==> config.mk <==
export PLATFORM = asap7
export DESIGN_NAME = ara_eoc_controller
export DESIGN_NICKNAME = d
export VERILOG_FILES = /design/src/rtl/ara_eoc_pkg.sv /design/src/rtl/ara_eoc_watchdog.sv /design/src/rtl/ara_eoc_controller.sv
export SDC_FILE = /design/constraint.sdc
export NUM_CORES = 1
export LEC_CHECK = 0
export BUFFER_PORTS_ARGS = -buffer_cell BUFx2_ASAP7_75t_R
export CAP_MARGIN = 20
export CELL_PAD_IN_SITES_DETAIL_PLACEMENT = 1
export CELL_PAD_IN_SITES_GLOBAL_PLACEMENT = 1
export CORE_UTILIZATION = 35
export CORNER = TC
export CTS_BUF_LIST = BUFx16f_ASAP7_75t_R
export DETAILED_ROUTE_END_ITERATION = 8
export GPL_TIMING_DRIVEN = 0
export PLACE_DENSITY = 0.74
export SYNTH_ARGS = -nofsm -noshare
export SYNTH_HDL_FRONTEND = slang
export SYNTH_SLANG_ARGS = --single-unit
==> constraint.sdc <==
# times in ps, capacitances in fF
create_clock -name clk_i -period 535 [get_ports clk_i]
set_clock_uncertainty 15 [all_clocks]
set_input_delay 26.75 -clock clk_i [delete_from_list [all_inputs] [get_ports clk_i]]
set_output_delay 26.75 -clock clk_i [all_outputs]
set_load 3 [all_outputs]
==> src/rtl/ara_eoc_pkg.sv <==
// ara_eoc_pkg: shared state encoding, exit codes and exit-word helper for the EOC controller.
package ara_eoc_pkg;
  typedef enum logic [1:0] {HOLD, RUN, SERVICE, DONE} eoc_state_e;
  localparam logic [62:0] EocTimeout = 63'd1;
  localparam logic [62:0] EocOverrun = 63'd2;
  function automatic logic [63:0] eoc_exit_word(input logic [62:0] code);
    return {code, 1'b1};
  endfunction
endpackage

==> src/rtl/ara_eoc_watchdog.sv <==
// ara_eoc_watchdog: saturating cycle counter with enable, clear and limit-match flag.
module ara_eoc_watchdog #(
  parameter int W = 64
) (
  input  logic         clk_i,
  input  logic         rst_i,
  input  logic         en_i,
  input  logic         clr_i,
  input  logic [W-1:0] limit_i,
  output logic [W-1:0] count_o,
  output logic         match_o
);
  logic [W-1:0] r_count;
  always_ff @(posedge clk_i or posedge rst_i) begin
    if (rst_i) r_count <= '0;
    else if (clr_i) r_count <= '0;
    else if (en_i && !(&r_count)) r_count <= r_count + 1'b1;
  end
  assign count_o = r_count;
  assign match_o = r_count == limit_i;
endmodule

==> src/rtl/ara_eoc_controller.sv <==
// ara_eoc_controller: core reset sequencing, tohost mailbox snooping, host request channel
// and exit-word generation with watchdog and mailbox-overrun detection.
module ara_eoc_controller
  import ara_eoc_pkg::*;
#(
  parameter int                   AddrWidth       = 64,
  parameter logic [AddrWidth-1:0] ToHostAddr      = AddrWidth'(64'h8000_1000),
  parameter int unsigned          ResetHoldCycles = 16,
  parameter int unsigned          TimeoutCycles   = 0,
  parameter int                   CntWidth        = 64
) (
  input  logic                 clk_i,
  input  logic                 rst_i,
  input  logic                 snoop_valid_i,
  input  logic [AddrWidth-1:0] snoop_addr_i,
  input  logic [63:0]          snoop_data_i,
  input  logic [7:0]           snoop_be_i,
  output logic                 host_req_valid_o,
  output logic [63:0]          host_req_data_o,
  input  logic                 host_req_ready_i,
  output logic                 core_rst_no,
  output logic [63:0]          exit_o,
  output logic                 done_o,
  output logic [CntWidth-1:0]  cycles_o
);
  localparam int HW = $clog2(ResetHoldCycles) + 1;
  eoc_state_e    r_state;
  logic [63:0]   r_exit, r_req_data;
  logic          r_req_valid, r_core_rst_n;
  logic          w_hit, w_hold_match, w_wd_match, w_wd_fire, w_counting;
  logic [HW-1:0] w_unused_hold_cnt;
  assign w_hit      = snoop_valid_i && snoop_addr_i == ToHostAddr && snoop_be_i == 8'hFF;
  assign w_counting = r_state == RUN || r_state == SERVICE;
  assign w_wd_fire  = TimeoutCycles != 0 && w_wd_match;
  ara_eoc_watchdog #(.W(HW)) u_hold (
    .clk_i   (clk_i),
    .rst_i   (rst_i),
    .en_i    (r_state == HOLD),
    .clr_i   (r_state != HOLD),
    .limit_i (HW'(ResetHoldCycles - 1)),
    .count_o (w_unused_hold_cnt),
    .match_o (w_hold_match)
  );
  ara_eoc_watchdog #(.W(CntWidth)) u_cycles (
    .clk_i   (clk_i),
    .rst_i   (rst_i),
    .en_i    (w_counting),
    .clr_i   (r_state == HOLD),
    .limit_i (CntWidth'(TimeoutCycles - 1)),
    .count_o (cycles_o),
    .match_o (w_wd_match)
  );
  // A mailbox hit always takes priority over the watchdog firing in the same cycle.
  always_ff @(posedge clk_i or posedge rst_i) begin
    if (rst_i) begin
      r_state      <= HOLD;
      r_exit       <= '0;
      r_req_data   <= '0;
      r_req_valid  <= 1'b0;
      r_core_rst_n <= 1'b0;
    end else begin
      case (r_state)
        HOLD: if (w_hold_match) begin
          r_state      <= RUN;
          r_core_rst_n <= 1'b1;
        end
        RUN: if (w_hit && snoop_data_i[0]) begin
          r_exit  <= snoop_data_i;
          r_state <= DONE;
        end else if (w_hit) begin
          r_req_valid <= 1'b1;
          r_req_data  <= snoop_data_i;
          r_state     <= SERVICE;
        end else if (w_wd_fire) begin
          r_exit  <= eoc_exit_word(EocTimeout);
          r_state <= DONE;
        end
        SERVICE: if (w_hit) begin
          r_exit      <= eoc_exit_word(EocOverrun);
          r_req_valid <= 1'b0;
          r_state     <= DONE;
        end else if (w_wd_fire) begin
          r_exit      <= eoc_exit_word(EocTimeout);
          r_req_valid <= 1'b0;
          r_state     <= DONE;
        end else if (host_req_ready_i) begin
          r_req_valid <= 1'b0;
          r_state     <= RUN;
        end
        default: ;
      endcase
    end
  end
  assign host_req_valid_o = r_req_valid;
  assign host_req_data_o  = r_req_data;
  assign core_rst_no      = r_core_rst_n;
  assign exit_o           = r_exit;
  assign done_o           = r_exit[0];
endmodule
; Word level (Yosys, flattened, before mapping)
; Index checks and enable logic that the tools add are counted.
; W data, S select, Z words.
[totals]
reg_bits = 201
input_bits = 140
out_inout_bits = 195
elab_cells = 61
[classes]
addsub = 2
eq_ne = 12
mux = 18
n_bitwise = 1
reduce_logical = 21
[ops]
columns = op, count
row1 = $mux W64, 4
row2 = $pmux W64 S2, 1
row3 = $add A64 B1 Y64 const B, 1
row4 = $eq A64 B32 Y1 const B, 1
row5 = $reduce_and A64 Y1, 1
row6 = $mux W2, 5
row7 = $mux W5, 2
row8 = $eq A8 B8 Y1 const B, 1
row9 = $ne A2 B2 Y1 const B, 4
row10 = $reduce_and A4 Y1, 2
row11 = $reduce_bool A2 Y1, 4
row12 = $pmux W2 S3, 1
row13 = $reduce_and A3 Y1, 2
row14 = $add A5 B1 Y5 const B, 1
row15 = $eq A5 B4 Y1 const B, 1
row16 = $logic_and A1 B1 Y1, 5
row17 = $reduce_and A5 Y1, 1
row18 = $mux W1, 4
row19 = $ne A3 B2 Y1 const B, 1
row20 = $ne A3 B3 Y1 const B, 1
row21 = $reduce_bool A3 Y1, 1
row22 = $eq A2 B1 Y1 const B, 1
row23 = $eq A2 B2 Y1 const B, 1
row24 = $logic_not A1 Y1, 2
row25 = other kinds (6), 6

; Logic depth before layout (Yosys ltp)
; Gate-level depths: netlist (run 1).
[logic_depth]
ltp_word = 6
ltp_mapped = 9
depth_no_buf = 6

; Cells and area by module
; Synthesis (run 1) repeated with hierarchy kept, for this count alone.
[unflattened]
hier_cells = 1340
hier_area_um2 = 176.724
[modules_own_cells]
columns = mod, n_inst, cells_each, area_per_inst_um2, seq_area_each_um2
row1 = ara_eoc_controller, 1, 814, 103.635, 50.039
row2 = ara_eoc_watchdog (u_cycles), 1, 491, 68.147, 24.261
row3 = ara_eoc_watchdog (u_hold), 1, 35, 4.943, 1.895

; Worst setup path after synthesis (run 1)
; Ideal clock, no wire load.
[synth_path]
kind = register to register
startpoint = register u_cycles.r_count[9], in the netlist u_cycles.count_o[9]
endpoint = register u_cycles.r_count[54], in the netlist u_cycles.count_o[54]
setup_ps = 19.9
arrival_time_ps = 364.8
t_required_ps = 500.1
slack_ps = 135.4
stages_incl_launch_ff = 9
path_buffers = 2
synth_period_minus_slack_ps = 399.6
cell_sequence = DFFASRHQNx1 OR5x1 OR5x1 BUFx3 OR4x1 BUFx3 OR5x1 OAI21x1 AND3x2
[synth_between]
elab_chain_len = 4
elab_cells_between_ends = 7
cone_classes = add/sub: 1 / mux: 2 / reduce/logical: 4
[synth_rtl]
columns = item, line
row1 = from (decl), ara_eoc_watchdog.sv:13  ; logic [W-1:0] r_count;
row2 = from (signal assigned), ara_eoc_watchdog.sv:17  ; else if (en_i && !(&r_count)) r_count <= r_count + 1'b1;
row3 = branches (longest 4 deep; another with $add A64 B1 Y64), --
; Several ways; the timed one is not identified. The select of a mux whose other input is x is not followed.
; A chain may end at the register's enable or synchronous reset.

; Worst setup path in the final report (run 1)
[layout_path]
startpoint = register u_cycles.r_count[9], in the netlist u_cycles.count_o[9]
endpoint = register u_cycles.r_count[50], in the netlist u_cycles.count_o[50]
; Same word-level chain as after synthesis.

==> results of run 1 <==
[cell usage after synthesis (7+ instances only)]
cell	number	share of area (%)
INVx1	215	6.0
DFFASRHQNx1	201	49
AO21x1	101	5.7
AND3x1	88	4.9
NOR2x1	81	4.6
OR2x2	79	4.4
OA21x2	76	5.0
BUFx2	60	2.8
OR4x1	54	3.5
OR3x1	40	2.2
AND2x2	24	1.3
OR5x1	20	1.5
OAI21x1	19	1.4
OA211x2	17	1.3
NAND2x1	12	0.67
AOI21x1	11	0.82
NOR3x1	10	1.0
AND4x1	9	0.59
AND5x1	7	0.52
[cell type report]
type                    count  area, um^2
plain buffers              62        4.55
clock buffers              15        4.81
clock inverters             9       0.700
fillers                  3094         226
inverters                 215        9.48
multi-input cells         670        65.3
flip-flops and latches    201        76.2
well taps                 154        4.49
tie cells                 201        8.79
repair buffers            495        36.8
[where the power goes]
part           internal [mW]  switching, mW  leakage (nW)
Combinational         0.0292         0.0350           148
Sequential             0.281              0          32.2
Clock                  0.201          0.173          8.44
[per-stage QoR]
stage                     utilization [%]  total power [mW]  area (um^2)  std cells
final                                48.4             0.719          211       2022
after global routing                 48.4             0.738          211       2022
after CTS                            48.3             0.722          211       2021
after detailed placement             44.4             0.335          194       1839
after global placement               44.2             0.333          193       1837
after floorplan                         -             0.308          164       1349
[flip-flops by register name (all words and copies together), names as in the netlist]
register	flops
core_rst_no	1
exit_o	64
host_req_data_o	64
host_req_valid_o	1
r_state	2
u_cycles.count_o	64
u_hold.count_o	5
[cell families after synthesis]
family / Yosys count / share of synthesized area, %
and+or+nand+nor: 427 / 25.7
AOI/OAI and AO/OA: 237 / 15.7
xor gates and xnor gates: 6 / 0.619
other: 1 / 0.0281
DFF: 201 / 49.0
buffers and inverters: 277 / 8.97
[per-layer routing]
metal / track usage, % / vias up
M2: 24.4 / 7566
M5: 2.88 / 2
M6: 0 / 2
M7: 0.0422 / -
M4: 2.84 / 214
M1: - / 5016
M3: 22.3 / 928
[worst register-to-register path, stage by stage, from the launching register on]
cell	delay, ps
DFFASRHQNx1	81
OR5x1	64
OR5x1	47
BUFx3	27
NOR3x1	37
AO21x1	43
BUFx2	48
OA31x2	41
OA21x2	21
[repair_timing]
action                                 in CTS  in global routing
endpoints found under the hold margin     169                  1
hold buffers                              158                  1
setup buffers                               0                  0
gates resized for setup                     0                  0
[worst max path at each step]
stage,start,end,slack [ps],cells after the start
finish,u_cycles.count_o[9],u_cycles.count_o[50],93,8
global route,u_cycles.count_o[9],u_cycles.count_o[50],86,8
CTS,u_cycles.count_o[9],u_cycles.count_o[50],97,8
detailed placement,u_cycles.count_o[9],u_cycles.count_o[6],102,8
global placement,u_cycles.count_o[9],u_cycles.count_o[50],99,8
floorplan,u_cycles.count_o[9],u_cycles.count_o[54],135,8
==> impl_metrics.json, run 1 <==
{
  "status": "finished clean",
  "via_count": 13728,
  "cts-root-buf": "BUFx16f",
  "worstPathMaxFanout": 10,
  "hold_depth": 4,
  "clk_latency_ps": 70,
  "cts_tree": "done",
  "ant_nets": 0,
  "wl_per_cell_um": 2.41,
  "place_congestion": 0.585,
  "finalSetupViolCount": 0,
  "finalCriticalPeriod_ps": 442,
  "reg2reg_depth": 8,
  "mostFrequentLayoutCell": "BUFx2",
  "drv_cap": 0,
  "ys.warnings.count": 1,
  "p_leak_nw": 188,
  "die_w_um": 23.1,
  "grt_use_total_pct": 10.7,
  "critPathRequiredTime_ps": 571,
  "drtPass1Iterations": 4,
  "cp_common_cell": "OR5x1",
  "grt_pass1_vias": 13296,
  "fmax_mhz": 2260,
  "fp-row-count": 77,
  "m4WireLength_um": 517,
  "critical_path_arrival_ps": 478,
  "period_share_pct": 82.5,
  "remaining_drc_errors": 0,
  "end_kind": "flop",
  "min_path_type": "primary input to flop",
  "ir_drop_mv": 2.52,
  "start_util_pct": 35.6,
  "die_y_um": 23.1,
  "hp-start": "snoop_data_i[60]",
  "m3_length_mm": 2.36,
  "synthFlopType": "DFFASRHQNx1",
  "grt_overflow_total": 0,
  "drive_above_1_share_pct": 42.2,
  "synth_area_per_cell_um2": 0.135,
  "slew_violations": 0,
  "ys_types": 33,
  "yosysSeqAreaShare_pct": 49.0,
  "r2r_start": "u_cycles.count_o[9]",
  "cp-start-kind": "flop",
  "final-hold-violation-count": 0,
  "ios": 335,
  "worstSetupPathType": "flop to flop",
  "antenna_cells": 0,
  "rsz0062_at_grt": "false",
  "m2Wirelength_mm": 1.75,
  "r2r_slack_ps": 93,
  "hpwl_mm": 3.60,
  "path_buf_inv": 2,
  "holdWs_ps": 2.19,
  "critical_path.top_delay_family": "simple AND/OR/NAND/NOR gates",
  "clock_path_buffers": 3,
  "slowest_delay_ps": 81,
  "cts_num_sinks": 201,
  "r2r-end": "u_cycles.count_o[50]",
  "layout_setup_ws_ps": 93.4,
  "finalWirelength_mm": 4.87,
  "clkSlewWorstSetupHoldPaths_ps": 18,
  "dr.max_layer_used": "M7",
  "port_buffers": 334,
  "coreArea_um2": 437,
  "htree_num_levels": 1,
  "mostFrequentLayoutCells": "BUFx2, INVx1, DFFASRHQNx1, TIEHIx1, AO21x1",
  "crit_chain": "OR5x1, OR5x1, BUFx3, NOR3x1, AO21x1, BUFx2, OA31x2, OA21x2",
  "grt_pass1_wl_mm": 7.37,
  "area_growth_pct": 35.8,
  "critPathSlowestCell": "DFFASRHQNx1",
  "power_density_mw_per_mm2": 3410,
  "grt_max_degree": 83,
  "post-place-ws_ps": 102,
  "synth-seq-cells": 201,
  "numCtsBuffers": 14,
  "drt_iter0_drc": 287,
  "tightestPinTransition_ps": 190,
  "setup_tns_ps": 0,
  "hold_end": "host_req_data_o[60]",
  "routed_via_density": 6.79,
  "syn-cell-area_um2": 156,
  "syn_inst": 1149,
  "ys_async_sr_fraction_pct": 100,
  "relSlewSlack_pct": 40.7,
  "die_area_um2": 533,
  "nNetsFinal": 2000
}
(Power assumes the default switching activity.)
==> inputs of run 2 (changes only) <==
PLACE_DENSITY = 0.71   (was 0.74)
clock period = 455 ps   (was 535 ps; I/O delays follow)
==> impl_metrics.json, run 2 (synthesis results as in run 1) <==
{
  "area_growth_pct": 37.4,
  "slowest_delay_ps": 82,
  "via_count": 13827,
  "m4WireLength_um": 483,
  "status": "finished clean",
  "r2r-end": "u_cycles.count_o[50]",
  "grt_overflow_total": 0,
  "routed_via_density": 6.72,
  "antenna_cells": 0,
  "fmax_mhz": 2260,
  "worstSetupPathType": "flop to flop",
  "power.total_mw": 0.838,
  "global_route.peak_usage_layer": "M2",
  "r2r_slack_ps": 12,
  "cts_num_sinks": 201,
  "die_w_um": 23.1,
  "hpwl_mm": 3.64,
  "placed_cells": 1839,
  "cp_common_cell": "OR5x1",
  "place_congestion": 0.564,
  "grt_pass1_vias": 13326,
  "grt_pass1_wl_mm": 7.39,
  "critical_path_arrival_ps": 478,
  "crit_chain": "OR5x1, OR5x1, BUFx3, NOR3x1, AO21x1, BUFx2, OA31x2, OA21x2",
  "ir_drop_mv": 3.10,
  "finalWirelength_mm": 4.93,
  "cts_tree": "done",
  "clk_latency_ps": 70,
  "wl_per_cell_um": 2.39,
  "tightestPinTransition_ps": 184,
  "finalNonFillerCells": 2058,
  "drv_cap": 0,
  "grtUsagem4_pct": 2.90,
  "grt_use_total_pct": 10.8,
  "worstPathMaxFanout": 10,
  "m3_usage_pct": 22.9,
  "p_leak_nw": 193,
  "period_share_pct": 97.4,
  "clkSlewWorstSetupHoldPaths_ps": 16,
  "rsz0062_at_grt": "false",
  "start_util_pct": 35.6,
  "critPathSlowestCell": "DFFASRHQNx1",
  "slew_violations": 0,
  "port_buffers": 334,
  "grt_max_degree": 73,
  "post_cts.repair.setup_buffers": 0,
  "fp-row-count": 77,
  "die_y_um": 23.1,
  "mostFrequentLayoutCell": "BUFx2",
  "setup_tns_ps": 0,
  "critPathRequiredTime_ps": 490,
  "power_density_mw_per_mm2": 3920,
  "m3_length_mm": 2.43,
  "end_kind": "flop",
  "r2r_start": "u_cycles.count_o[9]",
  "nNetsFinal": 2037,
  "reg2reg_depth": 8,
  "clock_path_buffers": 3,
  "remaining_drc_errors": 0,
  "cts-root-buf": "BUFx16f",
  "critical_path.top_delay_family": "simple AND/OR/NAND/NOR gates",
  "drive_above_1_share_pct": 43.2,
  "ios": 335,
  "critical_path_depth": 8,
  "numCtsBuffers": 14,
  "ant_nets": 0,
  "drt_iter0_drc": 275,
  "relSlewSlack_pct": 42.4,
  "m2Wirelength_mm": 1.80,
  "path_buf_inv": 2,
  "cp-start-kind": "flop",
  "drtPass1Iterations": 4,
  "finalSetupViolCount": 0,
  "final-hold-violation-count": 0,
  "die_area_um2": 533,
  "finalCriticalPeriod_ps": 443,
  "min_path_type": "primary input to async pin",
  "coreArea_um2": 437,
  "mostFrequentLayoutCells": "BUFx2, INVx1, DFFASRHQNx1, TIEHIx1, AO21x1",
  "htree_num_levels": 1,
  "m2_usage_pct": 24.3
}
[run 2: metrics by stage]
step / util (%) / setup slack (ps) / hold WS (ps) / instance area [um^2]
after floorplan: - / 55.4 / 18.4 / 164
after global placement: 44.2 / 15.2 / 36.5 / 193
after detailed placement: 44.4 / 17.0 / 36.6 / 194
after CTS: 48.9 / 16.9 / 5.60 / 214
after global routing: 48.9 / 2.06 / 6.90 / 214
final: 48.9 / 11.7 / 5.58 / 214
[run 2: worst max path at each step]
| stage | to | slack, ps | start |
|---|---|---|---|
| global placement | host_req_data_o[33] | 15 | rst_i |
| finish | u_cycles.count_o[50] | 12 | u_cycles.count_o[9] |
| detailed placement | u_cycles.count_o[6] | 17 | u_cycles.count_o[9] |
| global route | u_cycles.count_o[6] | 2 | u_cycles.count_o[9] |
| floorplan | u_cycles.count_o[54] | 55 | u_cycles.count_o[9] |
| CTS | u_cycles.count_o[50] | 17 | u_cycles.count_o[9] |
[run 2: power breakdown]
| part | leakage [nW] | switching, mW | internal, mW |
|---|---|---|---|
| Clock | 8.19 | 0.199 | 0.233 |
| Combinational | 153 | 0.0411 | 0.0344 |
| Sequential | 32.2 | 0 | 0.330 |
[run 2: worst register-to-register path: stages (launching register included)]
cell and delay (ps):
DFFASRHQNx1 82, OR5x1 64, OR5x1 47, BUFx3 28, NOR3x1 38, AO21x1 44
BUFx2 47, OA31x2 41, OA21x2 22
[run 2: layout make-up]
| cell class | instances | area [um^2] |
|---|---|---|
| Buffer | 62 | 4.55 |
| Clock buffer | 15 | 4.81 |
| Clock inverter | 8 | 0.525 |
| Fill cell | 3145 | 223 |
| Inverter | 215 | 9.48 |
| Multi-Input combinational cell | 670 | 65.3 |
| Sequential cell | 201 | 76.2 |
| Tap cell | 154 | 4.49 |
| Tie cell | 201 | 8.79 |
| Timing Repair Buffer | 532 | 39.5 |
[run 2: what timing repair did]
action                                 4_1_cts  5_1_grt
hold buffers                               196        0
endpoints found under the hold margin      204        0
resized for setup                            0        0
[run 2: routing by layer]
metal | part of all wire (%) | vias up
M2 | 37 | 7670
M1 | - | 5089
M5 | 4.3 | 2
M7 | 0 | -
M3 | 49 | 856
M6 | 0 | 2
M4 | 9.8 | 208
==> inputs of run 3 (changes only) <==
CORE_UTILIZATION = 42   (was 35)
CTS_BUF_LIST = default   (was BUFx16f_ASAP7_75t_R)
PLACE_DENSITY = 0.82   (was 0.71)
==> impl_metrics.json, run 3 (synthesis results as in run 1) <==
{
  "status": "finished clean",
  "critPathSlowestCell": "DFFASRHQNx1",
  "p_leak_nw": 206,
  "r2r-end": "u_cycles.count_o[6]",
  "hp-start": "host_req_ready_i",
  "antenna_cells": 0,
  "critical_path_arrival_ps": 499,
  "die_area_um2": 451,
  "hpwl_mm": 3.48,
  "drv_cap": 0,
  "m3_usage_pct": 33.6,
  "setup_tns_ps": 0,
  "wl_per_cell_um": 2.69,
  "post_cts.repair.setup_buffers": 0,
  "grt_overflow_total": 0,
  "drive_above_1_share_pct": 47.9,
  "die_y_um": 21.2,
  "rsz0062_at_grt": "false",
  "ios": 335,
  "htree_num_levels": 1,
  "relSlewSlack_pct": 61.2,
  "power_density_mw_per_mm2": 4190,
  "finalCriticalPeriod_ps": 438,
  "finalSetupViolCount": 0,
  "r2r_start": "u_cycles.count_o[9]",
  "cts-root-buf": "BUFx4",
  "die_w_um": 21.2,
  "numCtsBuffers": 26,
  "start_util_pct": 42.9,
  "slowest_delay_ps": 82,
  "clkSlewWorstSetupHoldPaths_ps": 16,
  "drtPass1Iterations": 4,
  "layout_setup_ws_ps": 16.9,
  "grt_use_total_pct": 15.5,
  "place_congestion": 0.581,
  "clk_latency_ps": 101,
  "global_route.peak_usage_layer": "M3",
  "startpoint": "u_cycles.count_o[9]",
  "m2_usage_pct": 32.6,
  "grt_pass1_vias": 15007,
  "post-place-ws_ps": 21.3,
  "remaining_drc_errors": 0,
  "crit_chain": "OR5x1, OR5x1, BUFx3, NOR3x1, AO21x1, BUFx3, AND2x2, AO221x1",
  "min_path_type": "primary input to flop",
  "fp-row-count": 70,
  "clock_path_buffers": 3,
  "grt_pass1_wl_mm": 8.89,
  "final-hold-violation-count": 0,
  "fmax_mhz": 2280,
  "tightestPinTransition_ps": 124,
  "slew_violations": 0,
  "worstSetupPathType": "flop to flop",
  "worstPathMaxFanout": 10,
  "routed_via_density": 7.08,
  "end_kind": "flop",
  "grtUsagem4_pct": 4.22,
  "period_share_pct": 96.3,
  "ant_nets": 0,
  "finalWirelength_mm": 5.94,
  "nNetsFinal": 2190,
  "cts_num_sinks": 201,
  "critPathRequiredTime_ps": 516,
  "grt_max_degree": 75,
  "mostFrequentLayoutCells": "BUFx2, INVx1, DFFASRHQNx1, TIEHIx1, AO21x1",
  "cp-start-kind": "flop",
  "area_growth_pct": 45.3,
  "r2r_slack_ps": 17,
  "via_count": 15637,
  "crit_path_end": "u_cycles.count_o[6]",
  "port_buffers": 334,
  "cts_tree": "done",
  "drt_iter0_drc": 326,
  "reg2reg_depth": 8,
  "coreArea_um2": 362,
  "mostFrequentLayoutCell": "BUFx2",
  "ir_drop_mv": 2.23
}
run 3: cell types whose count changed in the layout (fill, tap and decap cells not counted), sizes merged:
cell and delta:
BUF +172, INV -7
run 3: worst min path at each step:
stage / end / cells after the start
final: host_req_valid_o / 7
after floorplan: host_req_data_o[10] / 1
after global placement: host_req_data_o[42] / 2
after CTS: host_req_valid_o / 7
after detailed placement: u_cycles.count_o[47] / 2
after global routing: exit_o[41] / 7
run 3: area by class of cell:
type	count	area (um^2)
repair buffers	673	49.9
clock buffers	46	7.49
tie cells	201	8.79
clock inverters	1	0.0729
multi-input cells	670	65.3
inverters	215	9.48
fillers	2965	136
plain buffers	62	4.58
well taps	140	4.08
flip-flops and latches	201	76.2
run 3: metal layers:
metal	routed length, um	share of wire (%)
M2	1840	31
M3	3010	51
M4	753	13
M5	338	5.7
M6	0	0
M7	0	0
run 3: where the power goes:
group          switching (mW)  internal [mW]  total, mW  leakage (nW)
Combinational          0.0494         0.0490     0.0985           163
Clock                   0.204          0.314      0.517          10.3
Sequential                  0          0.330      0.330          32.2
run 3: metrics by stage:
step                std cells  util [%]  hold WS, ps  area, um^2  total power [mW]
floorplan                1349         -         18.4         164             0.363
global placement         1823      53.2         36.2         193             0.392
detailed placement       1825      53.4         33.9         194             0.393
CTS                      2209      62.3         2.74         226             0.936
global route             2209      62.4         4.96         226             0.969
finish                   2209      62.4         9.42         226             0.946
run 3: critical path, delay by kind of cell, from the launching register on:
kind / cells / cell delay [ps]
AO/OA/AOI/OAI: 2 / 71
buffers and inverters: 2 / 65
flip-flops: 1 / 82
AND/OR/NAND/NOR: 4 / 176
run 3: what timing repair did:
action	in CTS	in global routing
hold endpoints to repair	256	0
setup endpoints to repair	0	2
hold buffers	337	0
